File: config.mk
export PLATFORM = asap7
export DESIGN_NAME = phv_assembler
export DESIGN_NICKNAME = d
export VERILOG_FILES = /design/src/rtl/parser_pkg.sv /design/src/rtl/beat_byte_mask.sv /design/src/rtl/phv_assembler.sv
export SDC_FILE = /design/constraint.sdc
export NUM_CORES = 2
export LEC_CHECK = 0
export BUFFER_PORTS_ARGS = -buffer_cell BUFx3_ASAP7_75t_R
export CAP_MARGIN = 25
export CORE_AREA = 1.2 1.2 43 43.2
export CORNER = WC
export CTS_CLUSTER_SIZE = 12
export DETAILED_ROUTE_END_ITERATION = 8
export DIE_AREA = 0 0 44.2 44.4
export PLACE_DENSITY_LB_ADDON = 0.08
export SKIP_LAST_GASP = 1
export SYNTH_ARGS = -nofsm -noshare
export SYNTH_HDL_FRONTEND = slang
export SYNTH_SLANG_ARGS = --single-unit
File: constraint.sdc
# times in ps, capacitances in fF
create_clock -name i_clk -period 10230 [get_ports i_clk]
set_input_delay 2046 -clock i_clk [delete_from_list [all_inputs] [get_ports i_clk]]
set_output_delay 2046 -clock i_clk [all_outputs]
set_load 10 [all_outputs]
File: src/rtl/parser_pkg.sv
// ----------------------------------------------------------------------------
// parser_pkg
// Shared definitions for the parser front end:
//   - asm_state_t   : phv_assembler FSM states
//   - *_DEF         : default PHV / beat widths
//   - beats()       : number of input beats that make up one PHV
// ----------------------------------------------------------------------------
package parser_pkg;

   typedef enum logic [1:0] {
      ASM_IDLE    = 2'd0,
      ASM_COLLECT = 2'd1,
      ASM_DRAIN   = 2'd2
   } asm_state_t;

   localparam int PHV_WIDTH_DEF  = 1024;
   localparam int BEAT_WIDTH_DEF = 256;

   function automatic int beats(input int phv_width, input int beat_width);
      return phv_width / beat_width;
   endfunction

endpackage

File: src/rtl/beat_byte_mask.sv
// ----------------------------------------------------------------------------
// beat_byte_mask
// Combinational byte-enable generator for one input beat. Byte 0 is the most
// significant byte of the beat; o_byte_en[b] enables byte b.
// Ports:
//   i_eop      : beat is the last beat of its packet
//   i_mod      : valid bytes on the eop beat (0 = all bytes valid)
//   o_byte_en  : per-byte enable, all ones unless eop with a non-zero mod
// ----------------------------------------------------------------------------
module beat_byte_mask
   import parser_pkg::*;
#(
   parameter int BEAT_WIDTH = BEAT_WIDTH_DEF,
   parameter int MOD_WIDTH  = $clog2(BEAT_WIDTH/8)
) (
   input  logic                    i_eop,
   input  logic [MOD_WIDTH-1:0]    i_mod,
   output logic [BEAT_WIDTH/8-1:0] o_byte_en
);

   localparam int BYTES = BEAT_WIDTH / 8;

   always_comb begin
      for (int b = 0; b < BYTES; b++) begin
         o_byte_en[b] = ~i_eop | (i_mod == '0) | (MOD_WIDTH'(b) < i_mod);
      end
   end

endmodule

File: src/rtl/phv_assembler.sv
// ----------------------------------------------------------------------------
// phv_assembler
// Collects a beat-serial packet stream into one PHV_WIDTH-bit header vector.
// The first PHV_WIDTH bits of each packet become the PHV (packet byte 0 in the
// top byte); the rest of the packet is consumed and dropped. Valid/ready
// handshakes on both sides.
//
// Ports:
//   i_clk, i_rst        : clock, asynchronous active-high reset
//   i_data_valid/_sop/_eop/_mod, i_data : beat-serial input stream
//   o_data_ready        : input beat accepted when valid & ready
//   o_phv_out_valid     : PHV available, held until i_phv_ready
//   i_phv_ready         : downstream accepts the PHV
//   o_phv_out           : assembled PHV
//   o_phv_trunc         : packet was longer than PHV_WIDTH bits
//   o_cnt_pkt/_trunc/_abort : statistics (only with PHV_ASM_CNT_EN defined)
//
// Build option: define PHV_ASM_CNT_EN to add the three 32-bit wrapping
// statistics counters and their output ports.
// ----------------------------------------------------------------------------
module phv_assembler
   import parser_pkg::*;
#(
   parameter int PHV_WIDTH  = PHV_WIDTH_DEF,
   parameter int BEAT_WIDTH = BEAT_WIDTH_DEF,
   parameter int MOD_WIDTH  = $clog2(BEAT_WIDTH/8)
) (
   input  logic                  i_clk,
   input  logic                  i_rst,
   input  logic                  i_data_valid,
   input  logic                  i_data_sop,
   input  logic                  i_data_eop,
   input  logic [MOD_WIDTH-1:0]  i_data_mod,
   input  logic [BEAT_WIDTH-1:0] i_data,
   output logic                  o_data_ready,
   output logic                  o_phv_out_valid,
   input  logic                  i_phv_ready,
   output logic [PHV_WIDTH-1:0]  o_phv_out,
   output logic                  o_phv_trunc
`ifdef PHV_ASM_CNT_EN
   ,
   output logic [31:0]           o_cnt_pkt,
   output logic [31:0]           o_cnt_trunc,
   output logic [31:0]           o_cnt_abort
`endif
);

   localparam int BEATS = beats(PHV_WIDTH, BEAT_WIDTH);
   localparam int CNT_W = $clog2(BEATS) + 1;
   localparam int BYTES = BEAT_WIDTH / 8;
   localparam logic [CNT_W-1:0] LAST_SLOT = CNT_W'(BEATS - 1);

   asm_state_t            state_q, state_d;
   logic [CNT_W-1:0]      cnt_q, cnt_d;
   logic [PHV_WIDTH-1:0]  phv_q, phv_d;
   logic                  vld_q, vld_d;
   logic                  trunc_q, trunc_d;

   logic                  acc;
   logic                  emit;
   logic                  emit_trunc;
   logic                  wr_en;
   logic                  wr_clr;
   logic [CNT_W-1:0]      wr_slot;
   logic [BYTES-1:0]      byte_en;
   logic [BEAT_WIDTH-1:0] beat_m;

   beat_byte_mask #(
      .BEAT_WIDTH (BEAT_WIDTH),
      .MOD_WIDTH  (MOD_WIDTH)
   ) u_mask (
      .i_eop     (i_data_eop),
      .i_mod     (i_data_mod),
      .o_byte_en (byte_en)
   );

   always_comb begin
      for (int b = 0; b < BYTES; b++) begin
         beat_m[BEAT_WIDTH-1-8*b -: 8] = byte_en[b] ? i_data[BEAT_WIDTH-1-8*b -: 8] : 8'h00;
      end
   end

   // A pending PHV blocks every beat that would touch the buffer; tail beats
   // of a truncated packet never write it, so they may still flow.
   assign o_data_ready = ~vld_q | i_phv_ready | ((state_q == ASM_DRAIN) & ~i_data_sop);
   assign acc          = i_data_valid & o_data_ready;

   always_comb begin
      state_d    = state_q;
      cnt_d      = cnt_q;
      emit       = 1'b0;
      emit_trunc = 1'b0;
      wr_en      = 1'b0;
      wr_clr     = 1'b0;
      wr_slot    = '0;
      if (acc) begin
         if (i_data_sop) begin
            // sop always restarts, whatever packet was in flight.
            wr_en  = 1'b1;
            wr_clr = 1'b1;
            if (i_data_eop) begin
               emit    = 1'b1;
               state_d = ASM_IDLE;
               cnt_d   = '0;
            end else if (BEATS == 1) begin
               emit       = 1'b1;
               emit_trunc = 1'b1;
               state_d    = ASM_DRAIN;
               cnt_d      = '0;
            end else begin
               state_d = ASM_COLLECT;
               cnt_d   = CNT_W'(1);
            end
         end else begin
            unique case (state_q)
               ASM_COLLECT: begin
                  wr_en   = 1'b1;
                  wr_slot = cnt_q;
                  cnt_d   = cnt_q + CNT_W'(1);
                  if (i_data_eop) begin
                     emit    = 1'b1;
                     state_d = ASM_IDLE;
                     cnt_d   = '0;
                  end else if (cnt_q == LAST_SLOT) begin
                     emit       = 1'b1;
                     emit_trunc = 1'b1;
                     state_d    = ASM_DRAIN;
                     cnt_d      = '0;
                  end
               end
               ASM_DRAIN: begin
                  if (i_data_eop) begin
                     state_d = ASM_IDLE;
                  end
               end
               default: begin
                  // Orphan beat in IDLE: consumed and dropped.
               end
            endcase
         end
      end
   end

   // The collection buffer doubles as the output register: buffer writes only
   // happen on accepted beats, and a non-drain beat is accepted only when no
   // PHV is pending or the pending one is taken on the same edge.
   always_comb begin
      phv_d = phv_q;
      if (wr_en) begin
         for (int k = 0; k < BEATS; k++) begin
            if (CNT_W'(k) == wr_slot) begin
               phv_d[PHV_WIDTH-1-k*BEAT_WIDTH -: BEAT_WIDTH] = beat_m;
            end else if (wr_clr) begin
               phv_d[PHV_WIDTH-1-k*BEAT_WIDTH -: BEAT_WIDTH] = '0;
            end
         end
      end
      vld_d   = (vld_q & ~i_phv_ready) | emit;
      trunc_d = emit ? emit_trunc : trunc_q;
   end

   always_ff @(posedge i_clk or posedge i_rst) begin
      if (i_rst) begin
         state_q <= ASM_IDLE;
         cnt_q   <= '0;
         phv_q   <= '0;
         vld_q   <= 1'b0;
         trunc_q <= 1'b0;
      end else begin
         state_q <= state_d;
         cnt_q   <= cnt_d;
         phv_q   <= phv_d;
         vld_q   <= vld_d;
         trunc_q <= trunc_d;
      end
   end

   assign o_phv_out_valid = vld_q;
   assign o_phv_out       = phv_q;
   assign o_phv_trunc     = trunc_q;

`ifdef PHV_ASM_CNT_EN
   logic [31:0] cnt_pkt_q, cnt_trunc_q, cnt_abort_q;
   logic        abort_inc;

   // sop cutting off a packet in flight, or a non-sop beat with no packet open.
   assign abort_inc = acc & (i_data_sop ? (state_q != ASM_IDLE) : (state_q == ASM_IDLE));

   always_ff @(posedge i_clk or posedge i_rst) begin
      if (i_rst) begin
         cnt_pkt_q   <= '0;
         cnt_trunc_q <= '0;
         cnt_abort_q <= '0;
      end else begin
         cnt_pkt_q   <= cnt_pkt_q   + {31'd0, emit};
         cnt_trunc_q <= cnt_trunc_q + {31'd0, emit & emit_trunc};
         cnt_abort_q <= cnt_abort_q + {31'd0, abort_inc};
      end
   end

   assign o_cnt_pkt   = cnt_pkt_q;
   assign o_cnt_trunc = cnt_trunc_q;
   assign o_cnt_abort = cnt_abort_q;
`endif

endmodule
Yosys cells after proc, flatten, opt, wreduce, memory -nomap -nowiden --
Index checks and enable logic that the tools add are counted.
Operators by class: $lt $le $gt $ge 31, multiplexer cells 66, multiply operators 0, equality and inequality tests 8, reductions and logical operators 14, bitwise gates (word level) 42, divide/modulo/power cells 0, $add $sub $neg 1, shift-type cells 0
Operators with widths (count):
- $mux W256 | 5
- $mux W8 | 32
- $lt A5 B5 Y1 const A | 15
- $lt A4 B5 Y1 const A | 8
- $or A1 B1 Y1 | 35
- $mux W3 | 7
- $lt A3 B5 Y1 const A | 4
- $mux W1 | 17
- $lt A1 B5 Y1 const A | 2
- $lt A2 B5 Y1 const A | 2
- $reduce_and A2 Y1 | 5
- $reduce_bool A2 Y1 | 5
- $mux W2 | 4
- $eq A2 B3 Y1 const A | 2
- $logic_not A5 Y1 | 1
- $ne A4 B4 Y1 const B | 1
- $not A1 Y1 | 4
- $pmux W2 S2 | 1
- $reduce_and A4 Y1 | 1
- $add A3 B1 Y3 const B | 1
- $and A1 B1 Y1 | 3
- $eq A1 B3 Y1 const A | 1
- $eq A3 B2 Y1 const B | 1
- $logic_not A3 Y1 | 1
- other kinds (4) | 4
Word-level totals: memories 0, output and inout bits 1027, memory bits (read-only) 0, register bits 1031, memory bits (writable) 0, bits in latches 0

Depth between registers and ports, before layout --
depth after elaboration 8, gate-level depth with buffers 9, gate-level depth less buffers 4

Cells and area by module --
Synthesis repeated with hierarchy kept, for this count alone.
Second synthesis, totals: cell total of the unflattened synthesis 4588, area total of the unflattened synthesis 676.789 µm²
Modules (own cells, without submodules):
- phv_assembler | instances 1, area each 669.980 µm², cells an instance 4517
- beat_byte_mask | instances 1, area each 6.809 µm², cells an instance 71

Least setup slack after synthesis --
No wires, ideal clock.
path kind input -> output, from input port i_data_sop, to output port o_data_ready, path slack 5991.0 ps, data arrival time 2193.0 ps, stages on the path 3, buffers on the path 1, required time 8184.0 ps, cells stage by stage BUFx4f > NOR2x1 > AO21x1
On the way: longest elaborated chain between the ends 3
RTL lines:
- from (decl) | line phv_assembler.sv:31 | input logic i_data_sop,
- $not A1 Y1 | line phv_assembler.sv:85 | assign o_data_ready = ~vld_q | i_phv_ready | ((state_q == ASM_DRAIN) & ~i_data_sop);
- $and A1 B1 Y1 | line phv_assembler.sv:85
- $or A1 B1 Y1 | line phv_assembler.sv:85
- to (decl) | line phv_assembler.sv:35 | output logic o_data_ready,
No other way between the ends.

Worst setup path in the final report --
from input port i_phv_ready, to output port o_data_ready
On the way: longest elaborated chain between the ends 2
RTL lines:
- from (decl) | line phv_assembler.sv:37 | input logic i_phv_ready,
- $or A1 B1 Y1 (2 in series) | line phv_assembler.sv:85
No other way between the ends.

==> out/qor.txt <==
Yosys reg bits: 1031
Post-DR wirelength/cell: 3.79 um
CP arrival: 2219 ps
Starting DRT DRC Count: 1621
Setup violators final: 0
Clock buffer depth: 3
GRT Overall Usage: 14.3%
Most used cell, CP: BUFx3
Type of the most critical hold path: reg -> reg
WS Path Type: in -> out
Post-route ant nets: 0
Critical path peak fanout: 3
Commonest cells post-synth: 1084 x INVx1, 1031 x DFFASRHQNx1, 624 x AO32x1, 564 x BUFx2, 385 x BUFx3
Share of the synthesized area in the top cell type: 56.4%
Buf+Inv Stages, Crit Path: 2
Pleak: 8980 nW
Slowest cell on crit path: BUFx3
Clock skew: 23.1 ps
Num CTS Buffers: 95
CTS tree: done
Post-synthesis sequential area ratio: 56.4%
Die width: 44.2 um
Detail Placement HPWL: 17100 um
Number of global-route vias before repair: 43900
Initial Util: 39.6%
ANT cells: 0
Largest net degree at the start of global routing: 99
Remaining design rule violation count: 0
Gp weighted congestion: 0.586
First-pass GRT wire length: 33200 um
Library cells used by synthesis: 34
Hold-fix buffer count after cts: 0
CTS root buf: BUFx8
Postcts setup bufs: 0
Unrepaired setup endpoints after global routing: no
Die ar.: 1960 um2
DR vias/cell: 8.20
Clock-pin slew on the worst setup and hold paths: 19 ps
DIE HEIGHT: 44.4 um
Synth warn: 1
Worst EP required: 8184 ps
Post-synthesis cell area: 692 um2
Max-slew headroom: 6.97%
Drt total wl: 24500 um
Top cells by area, synth: DFFASRHQNx1 56%, AO32x1 11%, INVx1 6.8%
Most frequent cell after synthesis: INVx1
Row Count: 155
Vias: 53000
Syn-to-layout area delta: 17.8%
Core area: 1750 um2
Area of the multi-input gates: 168 um2
Nature of the critical path startpoint: input port
TritonRoute pass-1 iters: 5
Number of H-tree levels: 3
Power, Total: 0.000346 W
Least-Margin Pin Slew: 298 ps
Pwr dens: 425 nW/um2
CP cell instances: BUFx3 -> OR2x2 -> AO21x1 -> BUFx3
Post-CTS resize count: 0
Worst VDD drop: 159 uV
Fmax: 0.234 GHz
Final nets: 6337
Synth Area per Inst: 0.152 um2
Total negative slack: 0 ps
CP Capture Type: output port
Post-synth top area cell: DFFASRHQNx1
Final hold viol count: 0
Worst path top cell family by delay: buffers and inverters
Status: finished clean
Min Clock Period, post-route: 4265 ps
Mapped Cells: 4568
Register area: 391 um2
Fill count: 9117
Max Cap Viol: 0
Ys async rst share: 100%
Skew-Pair Late Insertion Delay: 168 ps
Main synth FF type: DFFASRHQNx1
Grt total ovfl: 0
Slew Limit Fails: 0
Layout cell share with drive strength beyond 1: 25.8%
TritonCTS Sinks: 1031
Port Buffers: 1293
Period utilization: 41.7%
Max incr delay on CP: 53 ps
IO Pins: 1294
## per-layer routing
layer | global-route usage (%) | vias up | wire length (um) | part of all wire, %
M5 | 4.76 | 18 | 1530 | 6.2
M6 | 0.0438 | 6 | 13 | 0.053
M2 | 30.1 | 30500 | 8010 | 33
M7 | 0 | - | 4 | 0.016
M3 | 26.7 | 4590 | 10900 | 45
M1 | - | 16900 | - | -
M4 | 9.49 | 964 | 4040 | 16
## kinds of logic after synthesis
family	synth area share, %
buffers and inverters	19.4
other	0.00632
AND/OR/NAND/NOR	5.16
AO/OA/AOI/OAI	19.0
flip-flops	56.4
XOR/XNOR	0.0695
## path summary, 6_finish.rpt
path                                  from             end  slack (ps)  cells after the start
max                            i_phv_ready    o_data_ready        5965                      4
max in group asynchronous            i_rst  o_phv_out[297]        7634                      6
min in group asynchronous            i_rst  o_phv_out[455]        1920                      2
min                         o_phv_out[917]  o_phv_out[917]          82                      1
max reg2reg                o_phv_out_valid  o_phv_out[126]        9273                      7
min reg2reg                 o_phv_out[917]  o_phv_out[917]          82                      1
## cells in the final DEF (no fill, tap or decap), drive strengths merged, types with 3 or more instances in the layout
| cell | n |
|---|---|
| AND2 | 8 |
| CKINVDC | 3 |
| XNOR2 | 3 |
| BUF | 1477 |
| AND4 | 38 |
| OR2 | 31 |
| AO32 | 624 |
| OAI22 | 144 |
| NAND2 | 9 |
| OR3 | 9 |
| INV | 1088 |
| NAND3 | 3 |
| TIEHI | 1031 |
| OR4 | 6 |
| AND3 | 9 |
| AO21 | 221 |
| OA21 | 6 |
| DFFASRHQN | 1031 |
| OR5 | 29 |
| OAI21 | 27 |
| AOI21 | 28 |
| NOR2 | 7 |
| AND5 | 177 |
| OA31 | 24 |
| AO211 | 3 |
| AO22 | 25 |
| AO221 | 11 |
## flip-flops by register name, summed over array words and instances, names as in the netlist
name / count
o_phv_out_valid: 1
o_phv_out: 1024
cnt_q: 3
state_q: 2
o_phv_trunc: 1
## worst reg2reg max path, stage by stage (launching register included)
cell and delay (ps):
DFFASRHQNx1 108, OA21x2 123, AND4x1 67, BUFx2 102
AND2x2 140, BUFx3 116, BUFx3 151, AO32x1 97
## stage by stage
stage | utilization [%] | instance area (um2) | instances | hold WS, ps | setup slack [ps]
after floorplan | - | 737 | 5598 | 79.1 | 3089
after global placement | 44.9 | 784 | 6359 | 81.5 | 5965
after detailed placement | 44.9 | 784 | 6359 | 82.5 | 5966
after CTS | 46.6 | 815 | 6462 | 82.5 | 5965
after global routing | 46.7 | 816 | 6464 | 84.7 | 5963
final | 46.7 | 816 | 6464 | 82.2 | 5965
## area by class of cell
| cell class | instances | share of cell area [%] |
|---|---|---|
| Sequential cell | 1031 | 47.9 |
| Multi-Input combinational cell | 1446 | 20.5 |
| Timing Repair Buffer | 1380 | 15.0 |
| Inverter | 1085 | 5.83 |
| Tie cell | 1031 | 5.53 |
| Clock buffer | 97 | 3.62 |
| Tap cell | 388 | 1.39 |
| Clock inverter | 6 | 0.215 |
## power breakdown
group | switching (W) | internal, W | total, W
sequential | 0.00000658 | 0.0000905 | 0.0000991
combinational | 0.000114 | 0.0000416 | 0.000162
clock | 0.0000360 | 0.0000489 | 0.0000856
(Power assumes the default switching activity.)
